**config.mk**
```make
export PLATFORM = ihp-sg13g2
export DESIGN_NAME = clint_trap_seq
export DESIGN_NICKNAME = d
export VERILOG_FILES = /design/src/rtl/clint_trap_seq.sv
export SDC_FILE = /design/constraint.sdc
export NUM_CORES = 1
export LEC_CHECK = 0
export BUFFER_PORTS_ARGS = -buffer_cell sg13g2_buf_1
export CAP_MARGIN = 25
export CORE_UTILIZATION = 40
export CTS_CLUSTER_DIAMETER = 80
export CTS_CLUSTER_SIZE = 7
export DETAILED_ROUTE_END_ITERATION = 8
export PLACE_DENSITY_LB_ADDON = 0.3
export SYNTH_ARGS = -nofsm -noshare
export SYNTH_HDL_FRONTEND = slang
export SYNTH_SLANG_ARGS = --single-unit
```
**constraint.sdc**
```tcl
create_clock -name clk -period 1.1 [get_ports clk]
set_input_delay 0.22 -clock clk [delete_from_list [all_inputs] [get_ports clk]]
set_output_delay 0.22 -clock clk [all_outputs]
set_load 0.02 [all_outputs]
```
**src/rtl/clint_trap_seq.sv**
```systemverilog
// clint_trap_seq: machine-mode trap/return sequencer.
// Serialises mepc/mcause/mstatus writes, then redirects fetch.
module clint_trap_seq #(
  parameter logic [11:0] ADDR_MSTATUS  = 12'h300,
  parameter logic [11:0] ADDR_MEPC     = 12'h341,
  parameter logic [11:0] ADDR_MCAUSE   = 12'h342,
  parameter logic [31:0] CAUSE_ECALL   = 32'h0000000B,
  parameter logic [31:0] CAUSE_EXT_IRQ = 32'h8000000B
) (
  input  logic        clk,
  input  logic        rst,
  input  logic        ecall_id,
  input  logic        mret_id,
  input  logic        irq_ext,
  input  logic [31:0] inst_pc_id,
  input  logic        csr_we_ex,
  input  logic        interrupt_enable,
  input  logic [31:0] clint_csr_mstatus,
  input  logic [31:0] clint_csr_mepc,
  input  logic [31:0] clint_csr_mtvec,
  output logic        we_clint,
  output logic [11:0] wa_clint,
  output logic [31:0] wd_clint,
  output logic        hold_pipe,
  output logic        jump_flag,
  output logic [31:0] jump_addr,
  output logic        busy
);

  typedef enum logic [2:0] {
    IDLE,
    T_MEPC,
    T_MCAUSE,
    T_MSTATUS,
    R_MSTATUS,
    JUMP
  } state_t;

  state_t      state;
  logic [31:0] pc_q;
  logic [31:0] cause_q;
  logic        ret_q;

  logic take_ecall;
  logic take_mret;
  logic take_irq;
  logic accept;
  logic [31:0] ms_trap;
  logic [31:0] ms_ret;

  assign take_ecall = ecall_id;
  assign take_mret  = !ecall_id && mret_id;
  assign take_irq   = !ecall_id && !mret_id
                   && irq_ext && interrupt_enable;
  assign accept     = (state == IDLE)
                   && (take_ecall || take_mret || take_irq);

  // MPIE <- MIE, MIE <- 0 on trap entry
  assign ms_trap = {clint_csr_mstatus[31:8],
                    clint_csr_mstatus[3],
                    clint_csr_mstatus[6:4],
                    1'b0,
                    clint_csr_mstatus[2:0]};

  // MIE <- MPIE, MPIE <- 1 on return
  assign ms_ret  = {clint_csr_mstatus[31:8],
                    1'b1,
                    clint_csr_mstatus[6:4],
                    clint_csr_mstatus[7],
                    clint_csr_mstatus[2:0]};

  // sequencer state; write states stall while EX owns the port
  always_ff @(posedge clk or posedge rst) begin
    if (rst) begin
      state   <= IDLE;
      pc_q    <= '0;
      cause_q <= '0;
      ret_q   <= 1'b0;
    end else begin
      unique case (state)
        IDLE: begin
          unique case (1'b1)
            take_ecall: begin
              pc_q    <= inst_pc_id;
              cause_q <= CAUSE_ECALL;
              ret_q   <= 1'b0;
              state   <= T_MEPC;
            end
            take_mret: begin
              ret_q <= 1'b1;
              state <= R_MSTATUS;
            end
            take_irq: begin
              pc_q    <= inst_pc_id;
              cause_q <= CAUSE_EXT_IRQ;
              ret_q   <= 1'b0;
              state   <= T_MEPC;
            end
            default: state <= IDLE;
          endcase
        end
        T_MEPC: begin
          if (!csr_we_ex) state <= T_MCAUSE;
        end
        T_MCAUSE: begin
          if (!csr_we_ex) state <= T_MSTATUS;
        end
        T_MSTATUS: begin
          if (!csr_we_ex) state <= JUMP;
        end
        R_MSTATUS: begin
          if (!csr_we_ex) state <= JUMP;
        end
        JUMP:    state <= IDLE;
        default: state <= IDLE;
      endcase
    end
  end

  // Moore write/redirect outputs decoded from state
  always_comb begin
    we_clint  = 1'b0;
    wa_clint  = '0;
    wd_clint  = '0;
    jump_flag = 1'b0;
    jump_addr = '0;
    unique case (state)
      T_MEPC: begin
        we_clint = 1'b1;
        wa_clint = ADDR_MEPC;
        wd_clint = pc_q;
      end
      T_MCAUSE: begin
        we_clint = 1'b1;
        wa_clint = ADDR_MCAUSE;
        wd_clint = cause_q;
      end
      T_MSTATUS: begin
        we_clint = 1'b1;
        wa_clint = ADDR_MSTATUS;
        wd_clint = ms_trap;
      end
      R_MSTATUS: begin
        we_clint = 1'b1;
        wa_clint = ADDR_MSTATUS;
        wd_clint = ms_ret;
      end
      JUMP: begin
        jump_flag = 1'b1;
        if (ret_q) jump_addr = clint_csr_mepc;
        else jump_addr = clint_csr_mtvec & 32'hFFFF_FFFC;
      end
      default: begin
        we_clint = 1'b0;
      end
    endcase
  end

  // stall on acceptance and for the whole sequence
  always_comb begin
    busy      = (state != IDLE);
    hold_pipe = busy || (accept && !rst);
  end

endmodule

```
# ---- Yosys cells after proc, flatten, opt, wreduce, memory -nomap -nowiden
# Cells that the tools add are included.
# Widths: inputs -> output; s select.
dict set report totals {
  out_inout_bits 80
  mem_bits_rw 0
  in_bits 135
  mem_bits_ro 0
  elab_cells 48
  latch_bits 0
  n_memories 0
  ff_bits 68
}
dict set report classes {
  div_mod_pow 0
  n_mul 0
  mux 13
  n_eq_ne 8
  n_reduce_logical 23
  n_lt_le_gt_ge 0
  shift 0
  add_sub_neg 0
  bitwise 0
}
# cell n
set op_table {}
lappend op_table {{$pmux 32 s4} 1}
lappend op_table {{$mux 32} 2}
lappend op_table {{$pmux 32 s2} 1}
lappend op_table {{$pmux 10 s3} 1}
lappend op_table {{$pmux 3 s4} 1}
lappend op_table {{$mux 3} 3}
lappend op_table {{$eq 3x2->1 const B} 2}
lappend op_table {{$eq 3x3->1 const B} 2}
lappend op_table {{$logic_and 1x1->1} 6}
lappend op_table {{$ne 2x2->1 const B} 3}
lappend op_table {{$pmux 3 s2} 1}
lappend op_table {{$reduce_and 2->1} 3}
lappend op_table {{$reduce_bool 2->1} 2}
lappend op_table {{$reduce_or 2->1} 2}
lappend op_table {{$reduce_or 4->1} 1}
lappend op_table {{$eq 3x1->1 const B} 1}
lappend op_table {{$logic_not 1->1} 3}
lappend op_table {{$logic_not 3->1} 1}
lappend op_table {{$logic_or 1x1->1} 3}
lappend op_table {{$reduce_and 3->1} 1}
lappend op_table {{$reduce_bool 3->1} 1}
lappend op_table {{$mux 1} 2}
lappend op_table {{$pmux 1 s2} 1}

# ---- Depth between registers and ports, before layout
# Gate-level depths: netlist of run 1.
dict set report depth {
  depth_word 8
  depth_mapped 6
}

# ---- Worst setup path after synthesis of run 1
# No wires, ideal clock.
dict set report synth_timing {
  kind {reg-to-output}
  startpoint {register state[1]}
  endpoint {output wa_clint[6]}
  path_stages_with_launch 5
  path_slack_ns -0.080
  required_ns 0.880
  arrival_time_ns 0.960
  cell_sequence {dfrbpq_1 > buf_1 > nor2b_1 > nor2b_1 > or2_1}
}
dict set report synth_between {
  elab_chain_cells 3
}
# item line
set synth_lines {}
lappend synth_lines {{start: declaration} 39} ;# state_t state;
lappend synth_lines {{start signal: assignment} 75} ;# state <= IDLE;
lappend synth_lines {{start signal: assignment} 87} ;# state <= T_MEPC;
lappend synth_lines {{start signal: assignment} 91} ;# state <= R_MSTATUS;
lappend synth_lines {{$eq 3x3->1 or $eq 3x2->1 (tied branches)} 127} ;# unique case (state)
lappend synth_lines {{$reduce_or 2->1 (no line)} -}
lappend synth_lines {{$pmux 10 s3 *} 127}
lappend synth_lines {{end: declaration} 22} ;# output logic [11:0] wa_clint,
# Every way passes the cells marked *; elsewhere a longest branch is shown, timed or not.

# ---- Final worst setup path of run 1
dict set report layout_timing {
  startpoint {register state[0]}
  endpoint {output jump_addr[20]}
}
dict set report layout_between {
  elab_chain_cells 2
}
# item line
set layout_lines {}
lappend layout_lines {{$eq 3x3->1} 127}
lappend layout_lines {{$mux 32} 127}
lappend layout_lines {{end: declaration} 26} ;# output logic [31:0] jump_addr,
# Every way passes these cells.

==> results.sh, run 1 <==
export IMPL_worst_pin_slew_ps=238
export IMPL_max_stage_delay_ps=200
export IMPL_synth_comb_area_leader="simple AND/OR/NAND/NOR gates"
export IMPL_drt_pre_antenna_iters=4
export IMPL_crit_fanout=7
export IMPL_failed_checks="negative setup slack"
export IMPL_synthSimpleGateAreaFrac=0.231
export IMPL_utilization=0.687
export IMPL_ys_ff_latch=38
export IMPL_slew_headroom=0.905
export IMPL_post_drt_wl_per_cell_um=26.6
export IMPL_yosys_area_top_type="dfrbpq_1"
export IMPL_n_antenna_cell=0
export IMPL_ioPinCount=215
export IMPL_synthXorXnorAreaFrac=0.00595
export IMPL_drc_errors=0
export IMPL_antenna_found_initial=0
export IMPL_fill_cells=557
export IMPL_rsz0062_at_grt="true"
export IMPL_synth_ff_type="dfrbpq_1"
export IMPL_syn_avg_cell_area_um2=14.4
export IMPL_metal2_usage=0.250
export IMPL_dieWidth_um=145
export IMPL_grt_metal3_usage=0.157
export IMPL_cts_buffer_depth=2
export IMPL_coreArea_um2=11600
export IMPL_min_period_ps=1330
export IMPL_synth_most_common_cell="dfrbpq_1"
export IMPL_synth_seq_area_share=0.381
export IMPL_gp_congestion=0.603
export IMPL_io_buffer_count=205
export IMPL_cpMaxStageDelayCell="dfrbpq_2"
export IMPL_nets=737
export IMPL_drv_fanout=0
export IMPL_setup_viol=103
export IMPL_leakagePower_nw=307
export IMPL_die_y_um=145
export IMPL_finalMaxSlewViolations=0
export IMPL_hold_buffers=0
export IMPL_multi_input_area_um2=2620
export IMPL_grtUsagemetal4=0
export IMPL_dieArea_um2=21200
export IMPL_grt_max_degree=9
export IMPL_track_usage=0.0991
export IMPL_synth_compound_area_share=0.142
export IMPL_min_period_over_period=1.21
export IMPL_synthTopCellsByArea="dfrbpq_1 (38%), mux2_1 (13%), nand3b_1 (7.3%), o21ai_1 (6.1%), a21oi_1 (5.9%)"
export IMPL_busiest_layer="Metal2"
export IMPL_ir_drop_mv=13.2
export IMPL_yosys_top_cells_count="dfrbpq_1 (38), mux2_1 (36), nor2_1 (35), inv_1 (33), o21ai_1 (33)"
export IMPL_syn_cell_area_um2=4880
export IMPL_routed_via_density=5.31
export IMPL_muxShareOfSynthArea=0.134
export IMPL_end_kind="output port"
export IMPL_clock_sinks=38
export IMPL_fmax_mhz=749
export IMPL_routed_wl_um=16000
export IMPL_final_setup_worst_slack_ps=-235
export IMPL_dpl_hpwl_um=12100
export IMPL_skew_ps=3.94
export IMPL_numCtsBuffers=9
export IMPL_drt_iter0_markers=189
export IMPL_yosysWarnings=1
export IMPL_initial_core_util=0.420
export IMPL_syn2layout_area_growth_pct=63.7
export IMPL_grt_pass1_vias=3183
export IMPL_cp_cell_sequence="buf_1 -> nor2b_2 -> nand2_2 -> buf_8 -> buf_8 -> nor2_1 -> buf_2"
export IMPL_rows=28
export IMPL_crit_required_ps=880
export IMPL_drive_above_1_share=0.281
export IMPL_outcome="complete, but fails checks"
export IMPL_yosys_area_top_type_share=0.381
export IMPL_synth_cell_type_count=26
export IMPL_clk_pin_slew_worst_paths_ps=40
export IMPL_power_density_nw_per_um2=1170
export IMPL_htree_levels=3
export IMPL_vias=3195
export IMPL_finalHoldViolations=0
export IMPL_final_antenna_net_count=0
export IMPL_critPathArrivalTime_ps=1110
export IMPL_grt_overflow=0
export IMPL_hold_path_class="input port to flop"
export IMPL_syn_inst=339
export IMPL_regArea_um2=1870
export IMPL_maxCapViolations=0
export IMPL_critPathKind="flop to output port"
export IMPL_cts_tree="built"
export IMPL_setup_tns_ps=-12750
export IMPL_grt_pass1_wl_um=23400
export IMPL_taps=0
export IMPL_clock_root_buffer="buf_4"
export IMPL_crit_path_start_kind="flop"
export IMPL_clock_latency_ps=220
export IMPL_crit_top_cell="buf_8"
## cell families (layout without fill, tap and decap cells)
family | count (synthesis) | after routing
buf+inv | 69 | 326
flops | 38 | 38
xor+xnor | 2 | 2
simple gates | 119 | 119
mux | 36 | 36
other cells | 1 | 7
compound gates | 74 | 74
## per-layer routing
layer,vias up,routed length (um)
Metal1,1670,-
Metal2,1424,8030
Metal3,101,7320
Metal4,0,657
Metal5,-,0
## flip-flops by register name, summed over array words and instances (netlist names)
signal   count
cause_q      2
pc_q        32
ret_q        1
state        3
## worst paths after layout
kind | depth (start not counted) | to | from | slack, ps
min reg2reg | 2 | cause_q[31] | cause_q[31] | 300
min in group asynchronous | 2 | pc_q[21] | rst | 320
max in group asynchronous | 3 | pc_q[24] | rst | 470
max | 7 | jump_addr[20] | state[0] | -230
max reg2reg | 8 | pc_q[2] | state[1] | -20
min | 2 | pc_q[25] | inst_pc_id[25] | 180
## per-stage QoR
step | instance area (um2) | total power, mW | worst slack, ps | hold WS (ps) | std cells
floorplan | 4940 | 6.02 | -13.9 | 264 | 345
global placement | 6760 | 7.48 | -24.0 | 282 | 575
detailed placement | 6760 | 7.60 | -57.3 | 296 | 575
CTS | 7760 | 9.06 | -197 | 172 | 592
global route | 7990 | 9.91 | -310 | 162 | 602
finish | 7990 | 9.37 | -235 | 179 | 602
## worst max-delay path: cells and delay by family (launching register included)
kind	cells	cell delay, ps
buf+inv	4	420
simple gates	3	280
flops	1	200
## cell type report
cell class | instances | area share
inverter | 34 | 0.0250
clock inverter | 2 | 0.00136
tie | 7 | 0.00635
multi-input combinational | 231 | 0.328
sequential | 38 | 0.233
timing repair buffer | 281 | 0.390
clock buffer | 9 | 0.0163
## where the power goes
part	total, mW	switching, mW	internal, mW
clock network	0.620	0.314	0.305
logic	5.69	2.70	2.99
registers	3.06	0.259	2.80
## cells in the final DEF, fill, tap and decap left out, types with 4 or more instances in the layout
| cell type | n |
|---|---|
| buf_16 | 4 |
| nor2_2 | 28 |
| o21ai_1 | 33 |
| nand3b_1 | 28 |
| buf_8 | 45 |
| and2_1 | 30 |
| nand3_1 | 6 |
| tielo | 7 |
| nor2b_2 | 4 |
| buf_2 | 60 |
| a22oi_1 | 7 |
| buf_1 | 161 |
| a21oi_1 | 32 |
| mux2_1 | 36 |
| inv_1 | 34 |
| buf_4 | 20 |
| nor2_1 | 8 |
| dfrbpq_1 | 36 |
| nand2b_1 | 4 |
## timing repair
item / in CTS / in global routing
setup buffers: 6 / 10
pin swaps: 28 / 11
resized for setup: 156 / 20
endpoints found under the setup margin: 90 / 98
gates cloned: 0 / 0
(Power assumes the default switching activity.)
==> inputs of run 2 (changes only) <==
--- a/config.mk
+++ b/config.mk
@@ -12,6 +12,7 @@
 export CTS_CLUSTER_SIZE = 7
 export DETAILED_ROUTE_END_ITERATION = 8
 export PLACE_DENSITY_LB_ADDON = 0.3
+export SETUP_SLACK_MARGIN = 0.05
 export SYNTH_ARGS = -nofsm -noshare
 export SYNTH_HDL_FRONTEND = slang
 export SYNTH_SLANG_ARGS = --single-unit
==> constraint.sdc (replaced) <==
create_clock -name clk -period 1.2 [get_ports clk]
set_input_delay 0.24 -clock clk [delete_from_list [all_inputs] [get_ports clk]]
set_output_delay 0.24 -clock clk [all_outputs]
set_load 0.02 [all_outputs]
==> results.sh, run 2 (synthesized netlist as in run 1, its figures left out) <==
export IMPL_layout_cells_non_filler=600
export IMPL_ioPinCount=215
export IMPL_dr_max_layer_used="Metal4"
export IMPL_pwr_share_comb=0.614
export IMPL_placedCellCount=568
export IMPL_routed_wl_um=16400
export IMPL_seqPwrFrac=0.322
export IMPL_syn2layout_area_growth_pct=66.5
export IMPL_grt_pass1_wl_um=21300
export IMPL_fmax_mhz=755
export IMPL_min_period_ps=1330
export IMPL_rows=28
export IMPL_gp_congestion=0.614
export IMPL_internal_power_mw=5.71
export IMPL_crit_required_ps=960
export IMPL_ir_drop_mv=19.8
export IMPL_p_total_mw=8.74
export IMPL_min_period_over_period=1.10
export IMPL_cts_buffer_depth=2
export IMPL_utilization=0.699
export IMPL_crit_fanout=5
export IMPL_fin_area_um2=8130
export IMPL_clock_sinks=38
export IMPL_clock_latency_ps=220
export IMPL_drt_iter0_markers=174
export IMPL_place_area_um2=6700
export IMPL_final_common_cell="buf_1"
export IMPL_setup_viol=66
export IMPL_grt_overflow=0
export IMPL_htree_levels=3
export IMPL_numCtsBuffers=9
export IMPL_initial_core_util=0.420
export IMPL_outcome="complete, but fails checks"
export IMPL_io_buffer_count=205
export IMPL_clkPwrFrac=0.064
export IMPL_final_setup_worst_slack_ps=-125
export IMPL_wl_metal2_um=8390
export IMPL_maxCapViolations=0
export IMPL_netSwitchingFraction=0.347
export IMPL_dpl_hpwl_um=11800
export IMPL_slew_headroom=0.910
export IMPL_grt_max_degree=9
export IMPL_fill_cells=527
export IMPL_failed_checks="negative setup slack"
export IMPL_hold_path_class="input port to flop"
export IMPL_end_kind="output port"
export IMPL_largest_reg_flops=32
export IMPL_coreArea_um2=11600
export IMPL_largest_register="pc_q"
export IMPL_dr_wl_metal3_um=7370
export IMPL_antenna_found_initial=0
export IMPL_finalHoldViolations=0
export IMPL_track_usage=0.0881
export IMPL_grt_pass1_vias=3139
export IMPL_final_antenna_net_count=0
export IMPL_p_sw_mw=3.03
export IMPL_dieArea_um2=21200
export IMPL_reg_top3="pc_q: 32 flops, state: 3 flops, cause_q: 2 flops"
export IMPL_worst_pin_slew_ps=226
export IMPL_clk_pin_slew_worst_paths_ps=40
export IMPL_nets=735
export IMPL_drt_pre_antenna_iters=4
export IMPL_leakagePower_nw=306
export IMPL_rsz0062_at_grt="true"
export IMPL_clock_root_buffer="buf_4"
export IMPL_drive_above_1_share=0.292
export IMPL_die_y_um=145
export IMPL_n_antenna_cell=0
export IMPL_post_drt_wl_per_cell_um=27.3
export IMPL_vias=3204
export IMPL_crit_path_start_kind="flop"
export IMPL_dieWidth_um=145
export IMPL_cts_tree="built"
export IMPL_taps=0
export IMPL_finalMaxSlewViolations=0
export IMPL_drv_fanout=0
export IMPL_final_cell_mix="buf_1 (157), buf_2 (55), buf_8 (53)"
export IMPL_drc_errors=0
export IMPL_critPathArrivalTime_ps=1090
export IMPL_hold_buffers=0
export IMPL_skew_ps=4.79
export IMPL_dr_wl_metal4_um=620
export IMPL_routed_via_density=5.34
export IMPL_power_density_nw_per_um2=1080
export IMPL_critPathKind="flop to output port"
## run 2: cell types whose count changed in the layout (fill, tap and decap cells not counted), moves of 2 or more
cell      previous run  this run
dfrbpq_1            36        34
buf_8               45        53
nor2_2              28        31
buf_4               20        18
dfrbpq_2             2         4
buf_2               60        55
nor2_1               8         5
buf_1              161       157
## run 2: final cells by class
class	instances	area, um2	share of cell area
clock buffers	9	131	0.0161
multi-input cells	231	2630	0.323
repair buffers	279	3250	0.399
inverters	34	192	0.0237
tie cells	7	50.8	0.00625
flip-flops and latches	38	1870	0.230
clock inverters	2	10.9	0.00134
## run 2: path summary, 6_finish.rpt
check	from	to	slack, ps	cells after the start
max reg2reg	state[0]	pc_q[13]	50	7
max	state[0]	wd_clint[22]	-130	6
min in group asynchronous	rst	pc_q[19]	340	2
min	inst_pc_id[3]	pc_q[3]	200	2
min reg2reg	cause_q[31]	cause_q[31]	300	2
max in group asynchronous	rst	pc_q[11]	520	4
## run 2: per-stage QoR
step | setup slack (ps) | hold slack, ps | setup TNS, ps
2_1_floorplan | 66.1 | 264 | 0
3_3_place_gp | 43.5 | 280 | 0
3_5_place_dp | 14.9 | 285 | 0
4_1_cts | -145 | 193 | -6060
5_1_grt | -211 | 185 | -10650
6_report | -125 | 204 | -5190
## run 2: layer usage
metal,vias to the layer above,GRT usage
Metal3,83,0.152
Metal2,1454,0.206
Metal5,-,0
Metal4,0,0
Metal1,1667,-
## run 2: timing repair
item                       CTS  global route
pin swaps                    5            30
setup endpoints to repair   96            96
gates resized for setup     90           111
setup buffers                9            12
## run 2: power by group through the flow
stage	clock, mW	combinational (mW)	sequential, mW
finish	0.559	5.37	2.82
floorplan	0	2.80	2.72
global placement	0	4.04	2.81
CTS	0.569	4.61	2.82
detailed placement	0	4.10	2.82
global route	0.616	5.71	2.88
## run 2: worst max-delay path, cell delays in order (launching register included)
cell and delay [ps]:
dfrbpq_2 200, nor2b_2 120, a22oi_1 120, buf_4 130, buf_8 80, o21ai_1 90, buf_2 120
==> inputs of run 3 (changes only) <==
--- a/config.mk
+++ b/config.mk
@@ -7,11 +7,12 @@
 export LEC_CHECK = 0
 export BUFFER_PORTS_ARGS = -buffer_cell sg13g2_buf_1
 export CAP_MARGIN = 25
+export CORE_ASPECT_RATIO = 1.75
 export CORE_UTILIZATION = 40
 export CTS_CLUSTER_DIAMETER = 80
 export CTS_CLUSTER_SIZE = 7
 export DETAILED_ROUTE_END_ITERATION = 8
-export PLACE_DENSITY_LB_ADDON = 0.3
+export PLACE_DENSITY = 0.86
 export SETUP_SLACK_MARGIN = 0.05
 export SYNTH_ARGS = -nofsm -noshare
 export SYNTH_HDL_FRONTEND = slang
==> results.sh, run 3 (synthesized netlist as in run 1, its figures left out) <==
export IMPL_leakagePower_nw=321
export IMPL_dpl_hpwl_um=13300
export IMPL_min_period_ps=1310
export IMPL_drc_errors=0
export IMPL_cts_tree="built"
export IMPL_track_usage=0.108
export IMPL_fmax_mhz=766
export IMPL_outcome="complete, but fails checks"
export IMPL_worst_pin_slew_ps=234
export IMPL_critPathBufInv=3
export IMPL_final_antenna_net_count=0
export IMPL_setup_tns_ps=-4220
export IMPL_finalMaxSlewViolations=0
export IMPL_coreArea_um2=11900
export IMPL_clock_sinks=38
export IMPL_crit_top_cell="buf_8"
export IMPL_clock_root_buffer="buf_8"
export IMPL_wl_metal2_um=9630
export IMPL_largest_register="pc_q"
export IMPL_rsz0062_at_grt="true"
export IMPL_n_antenna_cell=0
export IMPL_slew_headroom=0.907
export IMPL_largest_reg_flops=32
export IMPL_cp_top_family="buffers and inverters"
export IMPL_routed_wl_um=18600
export IMPL_routed_via_density=5.84
export IMPL_failed_checks="negative setup slack"
export IMPL_cp_cell_sequence="nor2b_2 -> a22oi_1 -> buf_8 -> buf_8 -> o21ai_1 -> buf_2"
export IMPL_layout_cells_non_filler=603
export IMPL_final_setup_worst_slack_ps=-106
export IMPL_max_stage_delay_ps=200
export IMPL_vias=3523
export IMPL_critPathKind="flop to output port"
export IMPL_grt_pass1_wl_um=25500
export IMPL_setup_viol=66
export IMPL_grt_overflow=0
export IMPL_drive_above_1_share=0.290
export IMPL_crit_fanout=7
export IMPL_antenna_found_initial=0
export IMPL_clkPwrFrac=0.094
export IMPL_post_drt_wl_per_cell_um=30.9
export IMPL_dr_wl_metal4_um=1530
export IMPL_dieWidth_um=119
export IMPL_clk_pin_slew_worst_paths_ps=30
export IMPL_cpMaxStageDelayCell="dfrbpq_2"
export IMPL_finalHoldViolations=0
export IMPL_whs_ps=258
export IMPL_syn2layout_area_growth_pct=71.1
export IMPL_place_area_um2=6700
export IMPL_clock_latency_ps=170
export IMPL_pwr_share_comb=0.609
export IMPL_ioPinCount=215
export IMPL_htree_levels=3
export IMPL_hold_path_class="input port to flop"
export IMPL_drt_iter0_markers=265
export IMPL_skew_ps=3.14
export IMPL_netSwitchingFraction=0.348
export IMPL_maxCapViolations=0
export IMPL_final_common_cell="buf_1"
export IMPL_numCtsBuffers=9
export IMPL_drv_fanout=0
export IMPL_ir_drop_mv=14.7
export IMPL_min_period_over_period=1.09
export IMPL_end_kind="output port"
export IMPL_final_cell_mix="buf_1 (160), buf_8 (61), buf_2 (55)"
export IMPL_rows=38
export IMPL_gp_congestion=0.574
export IMPL_placedCellCount=571
export IMPL_cts_buffer_depth=2
export IMPL_fin_area_um2=8360
export IMPL_io_buffer_count=205
export IMPL_nets=738
export IMPL_hold_buffers=0
export IMPL_seqPwrFrac=0.297
export IMPL_taps=0
export IMPL_drt_pre_antenna_iters=4
export IMPL_dieArea_um2=21500
export IMPL_crit_path_start_kind="flop"
export IMPL_initial_core_util=0.409
export IMPL_internal_power_mw=6.20
export IMPL_reg_top3="pc_q: 32 flops, state: 3 flops, cause_q: 2 flops"
export IMPL_die_y_um=181
export IMPL_grt_max_degree=9
export IMPL_critPathArrivalTime_ps=1070
export IMPL_crit_required_ps=960
export IMPL_p_sw_mw=3.31
export IMPL_grt_pass1_vias=3341
export IMPL_dr_wl_metal3_um=7470
export IMPL_power_density_nw_per_um2=1140
run 3: power by group through the flow:
stage / registers, mW / clock network [mW] / logic, mW
after floorplan: 2.72 / 0 / 2.80
after global placement: 2.78 / 0 / 4.06
final: 2.83 / 0.894 / 5.79
after detailed placement: 2.82 / 0 / 4.18
after CTS: 2.82 / 0.903 / 5.11
after global routing: 2.87 / 0.954 / 6.14
run 3: metal layers:
layer | up-vias | share of wire | track usage
Metal5 | - | 0 | 0
Metal4 | 0 | 0.082 | 0.0127
Metal1 | 1675 | - | -
Metal3 | 223 | 0.40 | 0.150
Metal2 | 1625 | 0.52 | 0.287
run 3: final cells by class:
type	count	area [um2]
timing repair buffer	282	3380
fill	511	3570
tie	7	50.8
inverter	34	200
clock inverter	2	10.9
multi-input combinational	231	2630
sequential	38	1870
clock buffer	9	212
run 3: what timing repair did:
item / 4_1_cts / 5_1_grt
gates cloned: 0 / 0
endpoints found under the setup margin: 88 / 99
pin swaps: 23 / 27
resized for setup: 154 / 55
setup buffers: 14 / 11
run 3: worst register-to-register path: cells and delay by family, from the launching register on:
kind / cells / stage delay, ps
AOI/OAI and AO/OA: 1 / 100
muxes: 1 / 160
DFF: 1 / 200
buffers and inverters: 4 / 390
and+or+nand+nor: 1 / 160
run 3: metrics by stage:
step	setup WS (ps)	power [mW]	utilization
6_report	-106	9.51	0.700
5_1_grt	-192	9.96	0.700
4_1_cts	-89.6	8.83	0.651
3_5_place_dp	12.7	7.00	0.561
3_3_place_gp	67.3	6.84	0.561
2_1_floorplan	66.1	5.52	-
run 3: worst paths after layout:
path / start / endpoint / slack, ps / cells past startpoint
hold / removal: inst_pc_id[24] / pc_q[24] / 260 / 2
setup reg to reg: state[2] / pc_q[13] / 80 / 7
min in group asynchronous: rst / pc_q[8] / 410 / 2
max in group asynchronous: rst / pc_q[17] / 460 / 4
setup / recovery: state[0] / wd_clint[14] / -110 / 6
hold reg to reg: pc_q[11] / pc_q[11] / 320 / 1
